**src/rtl/hazard_scoreboard.sv**
```systemverilog
// Hazard scoreboard beside ID: tracks in-flight register writes and
// produces forward selects, load-use stalls, branch flush and freeze.
module hazard_scoreboard #(
    parameter int REG_AW     = 5,
    parameter int FWD_STAGES = 3,
    parameter int LOAD_READY = 1,
    parameter int BR_FLUSH   = 1,
    parameter int CNT_W      = 16,
    localparam int FWSEL_W   = $clog2(FWD_STAGES + 1)
) (
    input  logic               clk,
    input  logic               rst_n,
    input  logic               id_valid,
    input  logic [REG_AW-1:0]  rs,
    input  logic [REG_AW-1:0]  rt,
    input  logic               rs_used,
    input  logic               rt_used,
    input  logic               id_wreg,
    input  logic [REG_AW-1:0]  id_waddr,
    input  logic               id_load,
    input  logic               branch_taken,
    input  logic               mem_busy,
    output logic [FWSEL_W-1:0] fwda,
    output logic [FWSEL_W-1:0] fwdb,
    output logic               stall,
    output logic               pc_hold,
    output logic               flush,
    output logic               freeze,
    output logic [CNT_W-1:0]   stall_cnt
);

    localparam int FC_W = 3;

    logic [FWD_STAGES-1:0] vld_q, vld_d;
    logic [FWD_STAGES-1:0] ld_q, ld_d;
    logic [REG_AW-1:0]     wa_q [FWD_STAGES];
    logic [REG_AW-1:0]     wa_d [FWD_STAGES];
    logic [FC_W-1:0]       fcnt_q, fcnt_d;
    logic [CNT_W-1:0]      scnt_q, scnt_d;

    logic use_a, use_b;
    logic hit_a, hit_b;
    logic rdy_a, rdy_b;
    int   k_a, k_b;

    // Scan oldest to youngest so the nearest (smallest k) match wins.
    always_comb begin
        use_a = rs_used && (rs != '0);
        use_b = rt_used && (rt != '0);
        hit_a = 1'b0;
        hit_b = 1'b0;
        rdy_a = 1'b0;
        rdy_b = 1'b0;
        k_a   = 0;
        k_b   = 0;
        for (int k = FWD_STAGES - 1; k >= 0; k--) begin
            if (use_a && vld_q[k] && (wa_q[k] == rs)) begin
                hit_a = 1'b1;
                rdy_a = !ld_q[k] || (k >= LOAD_READY);
                k_a   = k;
            end
            if (use_b && vld_q[k] && (wa_q[k] == rt)) begin
                hit_b = 1'b1;
                rdy_b = !ld_q[k] || (k >= LOAD_READY);
                k_b   = k;
            end
        end
        fwda = (hit_a && rdy_a) ? FWSEL_W'(FWD_STAGES - k_a) : '0;
        fwdb = (hit_b && rdy_b) ? FWSEL_W'(FWD_STAGES - k_b) : '0;
    end

    assign stall     = id_valid && ((hit_a && !rdy_a) || (hit_b && !rdy_b));
    assign freeze    = mem_busy;
    assign pc_hold   = stall || freeze;
    assign flush     = (fcnt_q != '0);
    assign stall_cnt = scnt_q;

    always_comb begin
        vld_d  = vld_q;
        ld_d   = ld_q;
        wa_d   = wa_q;
        fcnt_d = fcnt_q;
        scnt_d = scnt_q;
        if (!freeze) begin
            vld_d[0] = id_valid && id_wreg && !stall && !flush;
            wa_d[0]  = id_waddr;
            ld_d[0]  = id_load;
            for (int k = 1; k < FWD_STAGES; k++) begin
                vld_d[k] = vld_q[k-1];
                wa_d[k]  = wa_q[k-1];
                ld_d[k]  = ld_q[k-1];
            end
            if (branch_taken && id_valid && !stall && !flush) begin
                fcnt_d = FC_W'(BR_FLUSH);
            end else if (flush) begin
                fcnt_d = fcnt_q - 1'b1;
            end
            if (stall && (scnt_q != '1)) begin
                scnt_d = scnt_q + 1'b1;
            end
        end
    end

    always_ff @(posedge clk or negedge rst_n) begin
        if (!rst_n) begin
            vld_q  <= '0;
            ld_q   <= '0;
            fcnt_q <= '0;
            scnt_q <= '0;
            for (int k = 0; k < FWD_STAGES; k++) begin
                wa_q[k] <= '0;
            end
        end else begin
            vld_q  <= vld_d;
            ld_q   <= ld_d;
            wa_q   <= wa_d;
            fcnt_q <= fcnt_d;
            scnt_q <= scnt_d;
        end
    end

endmodule

```
**config.mk**
```make
export PLATFORM = ihp-sg13g2
export DESIGN_NAME = hazard_scoreboard
export DESIGN_NICKNAME = d
export VERILOG_FILES = /design/src/rtl/hazard_scoreboard.sv
export SDC_FILE = /design/constraint.sdc
export NUM_CORES = 1
export LEC_CHECK = 0
export BUFFER_PORTS_ARGS = -buffer_cell sg13g2_buf_1
export CORE_MARGIN = 20
export CORE_UTILIZATION = 45
export CTS_CLUSTER_SIZE = 4
export DETAILED_ROUTE_END_ITERATION = 10
export GPL_ROUTABILITY_DRIVEN = 1
export PLACE_DENSITY = 0.66
export SETUP_SLACK_MARGIN = 0.02
export SLEW_MARGIN = 20
export SYNTH_ARGS = -nofsm -noshare
export SYNTH_HDL_FRONTEND = slang
export SYNTH_SLANG_ARGS = --single-unit
```
**constraint.sdc**
```tcl
create_clock -name clk -period 1.33 [get_ports clk]
set_input_delay 0.0665 -clock clk [delete_from_list [all_inputs] [get_ports clk]]
set_output_delay 0.0665 -clock clk [all_outputs]
set_load 0.005 [all_outputs]
```
# Yosys cells after proc, flatten, opt, wreduce, memory -nomap -nowiden
# Cells that the tools add are included.
[word_totals]
in_bits = 24
mem_bits_rw = 0
latchBits = 0
wordCells = 76
regBits = 38
out_inout_bits = 24
mem_count = 0
mem_bits_ro = 0
[op_classes]
n_eq_ne = 7
magnitude_cmp = 0
multipliers = 0
add_sub_neg = 4
muxes = 18
div_mod_pow = 0
n_shift = 0
n_reduce_logical = 39
bitwise_logic = 1
[ops]
columns = ["operator", "n"]
rows = [
  ["$eq 5x5->1", 6],
  ["$logic_and 1x1->1", 26],
  ["$add 16x1->16 const B", 1],
  ["$mux 2", 8],
  ["$ne 16x16->1 const B", 1],
  ["$reduce_bool 5->1", 2],
  ["$mux 1", 8],
  ["$mux 3", 2],
  ["$logic_not 1->1", 5],
  ["$reduce_and 2->1", 2],
  ["$sub 1x2->2 const A", 2],
  ["$reduce_bool 3->1", 1],
  ["$sub 3x1->3 const B", 1],
  ["$logic_or 1x1->1", 2],
  ["$reduce_bool 2->1", 1],
  ["$not 1->1", 1],
]

# Logic depth before layout (Yosys ltp)
# Gate-level depths: netlist of the first run.
[logic_depth]
ltp_word = 16
ltp_mapped = 7
mapped_depth_nobuf = 5

# Worst setup path after synthesis of the first run
# Ideal clock, no wire load.
[synth_path]
kind = "reg2reg"
from = "register wa_q[10] (netlist bit)"
to = "register scnt_q[11] (netlist: stall_cnt[11])"
synth_period_minus_slack_ps = 1124
arrival_ps = 995
path_stages_with_launch = 8
setup_ps = 129
setup_slack_ps = 206
t_required_ps = 1201
n_path_buf = 2
path_cell_list = "dfrbpq_1 -> xor2_1 -> nor4_2 -> a22oi_1 -> buf_4 -> buf_8 -> nor4_2 -> xnor2_1"
[synth_between]
elab_chain_cells = 9
elab_cells_between_ends = 16
cone_classes = "2 x eq/ne; 4 x mux; 10 x reduce/logical"
[synth_lines]
columns = ["item", "line_no", "text"]
rows = [
  ["start, declared", "36", "logic [REG_AW-1:0] wa_q [FWD_STAGES];"],
  ["start signal, assigned", "116", "wa_q <= wa_d;"],
  ["$eq 5x5->1, on equally long branches", "57, 62", ""],
  ["$logic_and 1x1->1, on equally long branches", "57, 62", ""],
  ["$mux 1, on equally long branches", "57, 62", ""],
  ["$logic_not 1->1", "72", "assign stall = id_valid && ((hit_a && !rdy_a) || (hit_b && !rdy_b));"],
  ["$logic_and 1x1->1", "72", ""],
  ["$logic_or 1x1->1 *", "72", ""],
  ["$logic_and 1x1->1 *", "72", ""],
  ["$logic_and 1x1->1 *", "98", "if (stall && (scnt_q != '1)) begin"],
  ["$reduce_and 2->1 (no source line) *", "--", ""],
  ["end signal, assigned", "118", "scnt_q <= scnt_d;"],
  ["end, declared", "39", "logic [CNT_W-1:0] scnt_q, scnt_d;"],
]
# Mark *: on every way between the ends. The rest lies on a longest branch, timed or not.
# A chain may end at the register's enable or synchronous reset.

# Worst setup path after layout of the first run
[layout_path]
from = "register wa_q[10] (netlist bit)"
to = "register scnt_q[6] (netlist: stall_cnt[6])"
# The elaborated chain is that of the path after synthesis.

==> results of run 1 <==
-- worst max-delay path, stage by stage (launching register included) --
cell and delay [ns]:
dfrbpq_2 0.20, xor2_1 0.11, nor4_2 0.17, a22oi_1 0.15, buf_4 0.11, buf_2 0.13
or4_2 0.27, xnor2_1 0.09
-- registers in the layout, indices dropped and copies added (netlist names) --
name	cells
vld_q	3
fcnt_q	3
ld_q	1
wa_q	15
stall_cnt	16
-- how the worst min path moves through the flow --
stage | from | endpoint | slack (ns) | cells past startpoint
2_1_floorplan | rst_n | fcnt_q[0] | 0.16 | 0
3_3_place_gp | branch_taken | fcnt_q[0] | 0.24 | 3
3_5_place_dp | branch_taken | fcnt_q[0] | 0.24 | 3
4_1_cts | id_wreg | vld_q[0] | 0.005 | 3
5_1_grt | id_waddr[0] | wa_q[10] | 0.005 | 2
6_report | id_waddr[3] | wa_q[13] | 0.02 | 2
-- area by class of cell --
class / instances / share of cell area, %
repair buffers: 82 / 13.6
clock buffers: 9 / 2.77
inverters: 12 / 1.38
flip-flops and latches: 38 / 39.6
multi-input cells: 148 / 42.4
clock inverters: 2 / 0.231
-- power breakdown --
part / internal [W] / switching, W
registers: 0.00165 / 0.0000695
clock network: 0.000252 / 0.000274
logic: 0.000153 / 0.000130
total: 0.00205 / 0.000474
-- per-layer routing --
metal / wire (um) / vias up
Metal3: 3510 / 15
Metal1: - / 922
Metal2: 4000 / 711
Metal5: 0 / -
Metal4: 64 / 0
-- layout by cell type, fill, tap and decap left out --
cell type,n
a21o_1,1
a21oi_1,3
a221oi_1,2
a22oi_1,1
and2_1,1
and4_1,2
buf_1,72
buf_2,7
buf_4,10
buf_8,1
dfrbpq_1,33
dfrbpq_2,5
dlygate4sd3_1,1
inv_1,14
mux2_1,22
nand2_1,14
nand3_1,7
nand4_1,6
nor2_1,5
nor2_2,2
nor2b_1,4
nor3_1,4
nor3_2,3
nor4_1,5
nor4_2,14
o21ai_1,4
or2_1,3
or3_1,1
or4_1,1
or4_2,1
xnor2_1,8
xor2_1,34
-- cells by family after synthesis --
logic type	after synthesis
AOI/OAI and AO/OA	11
xor gates and xnor gates	42
and+or+nand+nor	73
DFF	38
muxes	22
buffers and inverters	19
-- through the flow --
| stage | util [%] | setup WS (ns) | instance area, um2 | hold slack, ns |
|---|---|---|---|---|
| after global routing | 58.6 | -0.100 | 4720 | 0.00490 |
| after floorplan | - | 0.206 | 3910 | 0.164 |
| after global placement | 54.0 | 0.0198 | 4350 | 0.243 |
| after detailed placement | 54.0 | 0.0213 | 4350 | 0.244 |
| after CTS | 56.8 | 0.00342 | 4570 | 0.00535 |
| final | 58.6 | -0.0199 | 4720 | 0.0176 |
-- timing repair --
item,in CTS,in global routing
gates resized for setup,9,14
setup endpoints to repair,8,18
hold buffers,1,0
setup buffers,5,4
pin swaps,8,9
endpoints found under the hold margin,1,0
==> metrics.yaml, run 1 <==
outcome:
  status: "finished, violations left"
  failing_checks: "setup timing"
critical_path:
  r2r_start: "wa_q[10]"
  worstSetupStartpointType: "flip-flop"
  worst_r2r_endpoint: "stall_cnt[6]"
  r2r_setup_slk_ns: -0.02
  reg2reg_depth: 7
  crit_start: "wa_q[10]"
  critical_path_required_ns: 1.44
  sort_of_element_at_the_end_of_the_critical_path: "flip-flop"
  setup.worst_path.class: "reg2reg"
  timing.critical_path.arrival_ns: 1.46
  path_max_fanout: 7
  critical_path.endpoint: "stall_cnt[6]"
drt:
  finalWirelength_um: 7570
  drt-wirelength-per-cell_um: 26.0
  vias: 1648
  vias_per_cell: 5.66
  drt_drc_violations_left: 0
  drt_first_iter_violations: 61
  first_pass_iters: 4
  number_of_nets_with_antenna_violations_after_detailed_routing: 0
die:
  die_height_um: 133
  fp.dieW_um: 133
  num_tap_cells: 0
  rows: 23
  die_area_um2: 17700
  core_region_area_um2: 8050
  top_level_ports: 48
  starting_utilization_of_the_core_area_pct: 48.5
logic_synthesis:
  synth_area_per_cell_um2: 19.1
  main_combinational_cell_family_by_area_after_synthesis: "simple AND/OR/NAND/NOR gates"
  postSynthCellCount: 205
  synth_simple_gate_area_share_pct: 19.7
  postSynthRegisterBits: 38
  netlist.area_leader.share_pct: 47.6
  synth_warnings: 1
  post_synth_instance_area_um2: 3910
  syn_nets: 229
  synth_xor_xnor_area_share_pct: 15.6
  synth.yosys.seq_area_share_pct: 47.6
  synth_compound_area_share_pct: 2.97
  yosys.cell_types.count: 28
  cell_type_with_the_largest_total_area_after_synthesis: "dfrbpq_1"
  synthMostInstantiatedCell: "dfrbpq_1"
  synth_area_leaders: "dfrbpq_1, xor2_1, mux2_1"
  synth_top_flop_cell: "dfrbpq_1"
  mux_contribution_to_synthesized_area_pct: 10.2
  ys_top_cells_by_count: "dfrbpq_1, xor2_1, mux2_1, nand2_1, nor4_1"
cells_and_area:
  filler_cell_count: 460
  drive_gt1_share_pct: 14.8
  final-seq-area_um2: 1870
  area_growth_pct: 20.7
  final_instance_count_without_filler_cells: 291
  area_of_the_multi_input_gates_um2: 2000
  antennaDiodeCount: 0
  design.final.nets: 315
grt:
  grt.busiest_layer: "Metal2"
  globalRoutemetal2Util_pct: 14.9
  grt_remaining_overflow: 0
  global_route_wire_length_before_repair_um: 11500
  initial_antenna_violation_count: 0
  grt_util_metal3_pct: 9.85
  gr_util_metal4_pct: 0
  largest_net_degree_at_the_start_of_global_routing: 9
  grt_pass1_vias: 1805
  groute.usage.overall_pct: 6.03
sta:
  final-setup-viol-count: 1
  final_min_period_over_clock_period_pct: 101
  final.min_clock_period_ns: 1.35
  grt_setup_unrepaired: "true"
  slew-limit-headroom_pct: 90.4
  timing_hold_violations_final: 0
  skew_ns: 0.00870
  timing_worst_slew_pin_value_ns: 0.240
  setup_total_negative_slack_ns: -0.0199
  layout_setup_ws_ns: -0.0199
  final-max-slew-violation-count: 0
  number_of_max_fanout_violations_in_the_final_report: 0
  achievable-frequency_ghz: 0.741
pwr:
  power.density_cell_area_nw_per_um2: 535
  ir_drop_uv: 2770
  report.power.total_w: 0.00252
  total_leakage_power_nw: 224
clock_network:
  insertion_delay_ns: 0.23
  maximum_buffer_depth_of_the_clock_tree: 2
  tritoncts: "built"
  clkTransAtPathRegs_ns: 0.05
  clock-root-buffer: "buf_4"
  cts-buffers-inserted: 9
  cts_sinks: 38
  cts_max_level: 3
placed_design:
  number_of_placed_instances_with_taps_included: 270
  dp_hpwl_um: 5770
  io_buffer_count: 47
  place_congestion: 0.533
min_path:
  hold_path_class: "in2reg"
job:
  max-cap-violations: 0
Note: power is estimated with default switching activity, not from simulation.
==> inputs of run 2 (changes only) <==
- RECOVER_POWER: unset -> 100
==> run 2 against run 1 <==
Against the previous run:
- the flow still finishes with violations (setup timing)
- final cell count unchanged
- sequential power is essentially flat
- global-route usage unchanged
- worst setup slack worse by 0.012 ns
- wire length about the same
- largest power group unchanged
==> metrics.yaml, run 2 (synthesis results as in run 1) <==
sta:
  number_of_max_fanout_violations_in_the_final_report: 0  # unchanged
  final.min_clock_period_ns: 1.36  # +0.0117 ns
  final_min_period_over_clock_period_pct: 102  # +0.88 points
  slew-limit-headroom_pct: 90.4  # about the same
  timing_hold_violations_final: 0  # unchanged
  final-setup-viol-count: 1  # unchanged
  skew_ns: 0.00867  # -0.0000321 ns
  timing_worst_slew_pin_value_ns: 0.240  # -0.0000126 ns
  achievable-frequency_ghz: 0.734  # -0.86%
  layout_setup_ws_ns: -0.0317  # -0.0117 ns
  setup_total_negative_slack_ns: -0.0317  # -0.0117 ns
  final-max-slew-violation-count: 0  # unchanged
  grt_setup_unrepaired: "true"
die:
  starting_utilization_of_the_core_area_pct: 48.5  # unchanged
  rows: 23  # unchanged
  fp.dieW_um: 133  # unchanged
  die_area_um2: 17700  # unchanged
  die_height_um: 133  # unchanged
  core_region_area_um2: 8050  # unchanged
  top_level_ports: 48  # unchanged
  num_tap_cells: 0  # unchanged
grt:
  grt_pass1_vias: 1805  # unchanged
  initial_antenna_violation_count: 0  # unchanged
  groute.usage.overall_pct: 6.03  # unchanged
  global_route_wire_length_before_repair_um: 11500  # unchanged
  largest_net_degree_at_the_start_of_global_routing: 9  # unchanged
  grt_remaining_overflow: 0  # unchanged
critical_path:
  reg2reg_depth: 7  # unchanged
  path_max_fanout: 7  # unchanged
  r2r_start: "wa_q[10]"
  r2r_setup_slk_ns: -0.03  # about the same
  setup.worst_path.class: "reg2reg"
  sort_of_element_at_the_end_of_the_critical_path: "flip-flop"
  critical_path_required_ns: 1.44  # about the same
  worstSetupStartpointType: "flip-flop"
  timing.critical_path.arrival_ns: 1.47  # about the same
  worst_r2r_endpoint: "stall_cnt[6]"
clock_network:
  cts-buffers-inserted: 9  # unchanged
  insertion_delay_ns: 0.23  # about the same
  maximum_buffer_depth_of_the_clock_tree: 2  # unchanged
  clock-root-buffer: "buf_4"
  clkTransAtPathRegs_ns: 0.05  # about the same
  tritoncts: "built"
  cts_sinks: 38  # unchanged
  cts_max_level: 3  # unchanged
cells_and_area:
  layout.core_utilization_pct: 58.5  # -0.068 points
  mostFrequentLayoutCell: "buf_1"
  final_instance_count_without_filler_cells: 291  # unchanged
  antennaDiodeCount: 0  # unchanged
  drive_gt1_share_pct: 13.7  # -1.0 points
  mostFrequentLayoutCells: "buf_1, xor2_1, dfrbpq_1"
  layout.cell_area.non_filler_um2: 4720  # -0.12%
  area_growth_pct: 20.6
  largest_register_ffs: 16  # unchanged
  filler_cell_count: 460  # unchanged
  design.final.nets: 315  # unchanged
min_path:
  holdPathEnd: "wa_q[13]"
  worstHoldStart: "id_waddr[3]"
  timing.hold.worst_path_depth: 2  # unchanged
  hold_path_class: "in2reg"
placed_design:
  place_congestion: 0.533  # unchanged
  dp_hpwl_um: 5770  # unchanged
  detailed_place.area_um2: 4350  # unchanged
  io_buffer_count: 47  # unchanged
  number_of_placed_instances_with_taps_included: 270  # unchanged
drt:
  drt-wirelength-per-cell_um: 26.0  # about the same
  first_pass_iters: 4  # unchanged
  drt_first_iter_violations: 61  # unchanged
  vias: 1644  # -0.24%
  finalWirelength_um: 7570  # about the same
  vias_per_cell: 5.65  # -0.24%
  number_of_nets_with_antenna_violations_after_detailed_routing: 0  # unchanged
  drt_drc_violations_left: 0  # unchanged
pwr:
  ir_drop_uv: 2720  # -1.7%
  total_leakage_power_nw: 225  # about the same
  power.density_cell_area_nw_per_um2: 535  # about the same
job:
  max-cap-violations: 0  # unchanged
outcome:
  failing_checks: "setup timing"
  status: "finished, violations left"
## run 2: cell types whose count changed in the layout (fill, tap and decap cells not counted)
cell,before,now
buf_1,72,74
buf_2,7,5
dfrbpq_1,33,34
dfrbpq_2,5,4
## run 2: through the flow
step | power [W] | setup WS [ns] | hold slack [ns]
floorplan | 0.00189 | 0.206 | 0.164
global placement | 0.00200 | 0.0198 | 0.243
detailed placement | 0.00200 | 0.0213 | 0.244
CTS | 0.00254 | 0.00342 | 0.00535
global route | 0.00262 | -0.100 | 0.00504
finish | 0.00252 | -0.0317 | 0.0176
## run 2: worst max-delay path, cell delays in order, from the launching register on
cell      delay (ns)
dfrbpq_1        0.21
xor2_1          0.12
nor4_2          0.17
a22oi_1         0.15
buf_4           0.11
buf_2           0.13
or4_2           0.27
xnor2_1         0.09
## run 2: worst max path at each step
stage	from	endpoint	cells past startpoint	slack (ns)
floorplan	wa_q[10]	stall_cnt[11]	7	0.21
global placement	wa_q[12]	stall_cnt[10]	7	0.02
detailed placement	wa_q[12]	stall_cnt[13]	7	0.02
CTS	wa_q[12]	pc_hold	7	0.003
global route	wa_q[11]	pc_hold	7	-0.10
finish	wa_q[10]	stall_cnt[6]	7	-0.03
## run 2: timing repair
item / CTS / global route
endpoints found under the hold margin: 1 / 0
pin swaps: 8 / 9
resized for setup: 9 / 14
setup endpoints to repair: 8 / 18
hold buffers: 1 / 0
setup buffers: 5 / 4
## run 2: layout make-up
class,instances,area [um2],area share [%]
clock buffer,9,131,2.77
clock inverter,2,10.9,0.231
inverter,12,65.3,1.39
multi-input combinational,148,2000,42.5
sequential,38,1870,39.6
timing repair buffer,82,637,13.5
## run 2: power breakdown
| group | internal [W] | switching, W |
|---|---|---|
| clock | 0.000252 | 0.000274 |
| sequential | 0.00164 | 0.0000693 |
| combinational | 0.000152 | 0.000130 |
## run 2: layer usage
layer   global-route usage, %  routed length (um)  up-vias
Metal1                      -                   -      922
Metal2                   14.9                3990      707
Metal5                      0                   0        -
Metal4                      0                  64        0
Metal3                   9.85                3520       15
==> inputs of run 3 (changes only) <==
==> constraint.sdc (replaced) <==
create_clock -name clk -period 1.33 [get_ports clk]
set_input_delay 0.266 -clock clk [delete_from_list [all_inputs] [get_ports clk]]
set_output_delay 0.266 -clock clk [all_outputs]
set_load 0.005 [all_outputs]
==> run 3 against run 2 <==
Against the previous run:
- the flow still finishes with violations (setup timing)
- utilization up 2.9 points
- first-iteration DRC count up 41%
- non-clock buffer count rose by 13
- power increased by 0.52%
- sequential share of layout area down 1.7 points
- final cell count up 4.5%
- fmax fell by 8.4%
- via count grew 7.8%
- critical endpoint is now pc_hold
- sequential cell count stayed put
- cell area grew 4.9%
- wire length increased by 1.0%
- largest cell class unchanged
- die area did not move
==> metrics.yaml, run 3 (synthesis results as in run 1) <==
clock_network:
  tritoncts: "built"
  cts_sinks: 38  # unchanged
  maximum_buffer_depth_of_the_clock_tree: 2  # unchanged
  cts-hold-fix-buffers: 0  # -1
  clkTransAtPathRegs_ns: 0.04  # about the same
  cts-buffers-inserted: 9  # unchanged
  insertion_delay_ns: 0.22  # about the same
  cts_max_level: 3  # unchanged
  clock-root-buffer: "buf_4"
job:
  max-cap-violations: 0  # unchanged
critical_path:
  worstSetupStartpointType: "flip-flop"
  reg2reg_depth: 9  # +2
  worst_r2r_endpoint: "stall_cnt[14]"
  r2r_setup_slk_ns: -0.13  # -0.10 ns
  setup.worst_path.class: "reg2out"
  critical_path_required_ns: 1.06  # -0.38 ns
  crit_start: "wa_q[12]"
  critical_path.endpoint: "pc_hold"
  timing.critical_path.arrival_ns: 1.22  # -0.25 ns
  sort_of_element_at_the_end_of_the_critical_path: "primary output"
  path_max_fanout: 4  # -3
  r2r_start: "wa_q[12]"
drt:
  metal4RoutedLength_um: 136  # +110%
  drt-wirelength-per-cell_um: 25.2  # -3.3%
  metal3RoutedLength_um: 3540  # +0.60%
  drt_drc_violations_left: 0  # unchanged
  drt_first_iter_violations: 86  # +41%
  vias: 1772  # +7.8%
  maxUsedRoutingLayer: "Metal4"
  detail_route.wirelength.metal2_um: 3980  # -0.33%
  vias_per_cell: 5.83  # +3.2%
  number_of_nets_with_antenna_violations_after_detailed_routing: 0  # unchanged
  first_pass_iters: 4  # unchanged
  finalWirelength_um: 7650  # +1.0%
cells_and_area:
  mostFrequentLayoutCell: "buf_1"
  mostFrequentLayoutCells: "buf_1, xor2_1, dfrbpq_1"
  area_growth_pct: 26.5
  largest_register_ffs: 16  # unchanged
  filler_cell_count: 420  # -8.7%
  antennaDiodeCount: 0  # unchanged
  design.final.nets: 328  # +4.1%
  drive_gt1_share_pct: 18.8  # +5.0 points
  layout.core_utilization_pct: 61.4  # +2.9 points
sta:
  final.min_clock_period_ns: 1.49  # +0.125 ns
  timing_hold_violations_final: 0  # unchanged
  achievable-frequency_ghz: 0.673  # -8.4%
  skew_ns: 0.00784  # -0.000829 ns
  timing_worst_slew_pin_value_ns: 0.228  # -0.0125 ns
  number_of_max_fanout_violations_in_the_final_report: 0  # unchanged
  layout_setup_ws_ns: -0.157  # -0.125 ns
  final_min_period_over_clock_period_pct: 112  # +9.4 points
  slew-limit-headroom_pct: 90.9  # +0.50 points
  final-max-slew-violation-count: 0  # unchanged
  holdWs_ns: 0.228  # +0.210 ns
  grt_setup_unrepaired: "true"
  final-setup-viol-count: 21  # +20
outcome:
  failing_checks: "setup timing"
  status: "finished, violations left"
grt:
  grt_pass1_vias: 1898  # +5.2%
  grt_remaining_overflow: 0  # unchanged
  largest_net_degree_at_the_start_of_global_routing: 9  # unchanged
  initial_antenna_violation_count: 0  # unchanged
  groute.usage.overall_pct: 6.09  # +0.063 points
  global_route_wire_length_before_repair_um: 11900  # +3.4%
die:
  die_height_um: 133  # unchanged
  core_region_area_um2: 8050  # unchanged
  starting_utilization_of_the_core_area_pct: 48.5  # unchanged
  die_area_um2: 17700  # unchanged
  num_tap_cells: 0  # unchanged
  top_level_ports: 48  # unchanged
  fp.dieW_um: 133  # unchanged
  rows: 23  # unchanged
pwr:
  sequentialPowerShare_pct: 67.8  # about the same
  ir_drop_uv: 5950  # +120%
  report.power.total_w: 0.00254  # +0.52%
  clockPowerShare_pct: 19.9  # -1.0 points
  power.density_cell_area_nw_per_um2: 513  # -4.2%
  power.internal_w: 0.00206  # +0.72%
  combinationalPowerShare_pct: 12.3  # +1.1 points
  total_leakage_power_nw: 220  # -1.9%
  p_switching_w: 0.000472  # -0.35%
  switching_share_pct: 18.6  # -0.16 points
placed_design:
  dp_hpwl_um: 6020  # +4.3%
  io_buffer_count: 47  # unchanged
  place_congestion: 0.536  # +0.45%
min_path:
  hold_path_class: "in2reg"
## run 3: power by group through the flow
| stage | registers [W] | clock network, W | logic [W] |
|---|---|---|---|
| finish | 0.00172 | 0.000504 | 0.000313 |
| CTS | 0.00172 | 0.000521 | 0.000296 |
| global route | 0.00173 | 0.000563 | 0.000341 |
| global placement | 0.00173 | 0 | 0.000285 |
| detailed placement | 0.00173 | 0 | 0.000287 |
| floorplan | 0.00171 | 0 | 0.000186 |
## run 3: metrics by stage
stage	setup TNS (ns)	setup WS [ns]	area [um2]	std cells
2_1_floorplan	0	0.0657	3930	205
3_3_place_gp	-2.78	-0.190	4520	285
3_5_place_dp	-2.52	-0.186	4520	285
4_1_cts	-1.85	-0.160	4810	306
5_1_grt	-3.46	-0.244	4950	304
6_report	-1.80	-0.157	4950	304
## run 3: metal layers
layer / GRT usage [%] / up-vias
Metal3: 9.95 / 18
Metal5: 0 / -
Metal2: 15.0 / 807
Metal1: - / 947
Metal4: 0 / 0
## run 3: worst min path at each step
stage,from,endpoint,depth (start not counted),slack (ns)
2_1_floorplan,fcnt_q[2],fcnt_q[2],1,0.27
3_3_place_gp,stall_cnt[3],stall_cnt[3],1,0.28
3_5_place_dp,stall_cnt[6],stall_cnt[6],1,0.28
4_1_cts,id_wreg,vld_q[0],3,0.21
5_1_grt,id_waddr[3],wa_q[13],2,0.21
6_report,id_wreg,vld_q[0],3,0.23
## run 3: critical path, stage by stage (launching register included)
cell	delay, ns
dfrbpq_2	0.20
or2_1	0.10
a221oi_1	0.21
a22oi_1	0.13
buf_4	0.10
nor2_2	0.08
a21o_1	0.12
buf_2	0.07
## run 3: what timing repair did
action,CTS,global route
setup endpoints to repair,11,24
setup buffers,10,4
resized for setup,20,18
pin swaps,10,26
## run 3: final cells by class
cell class | count | area (um2) | share of cell area (%)
multi-input cells | 148 | 2060 | 41.7
inverters | 12 | 65.3 | 1.32
clock buffers | 9 | 131 | 2.64
repair buffers | 95 | 804 | 16.3
clock inverters | 2 | 10.9 | 0.220
flip-flops and latches | 38 | 1870 | 37.9
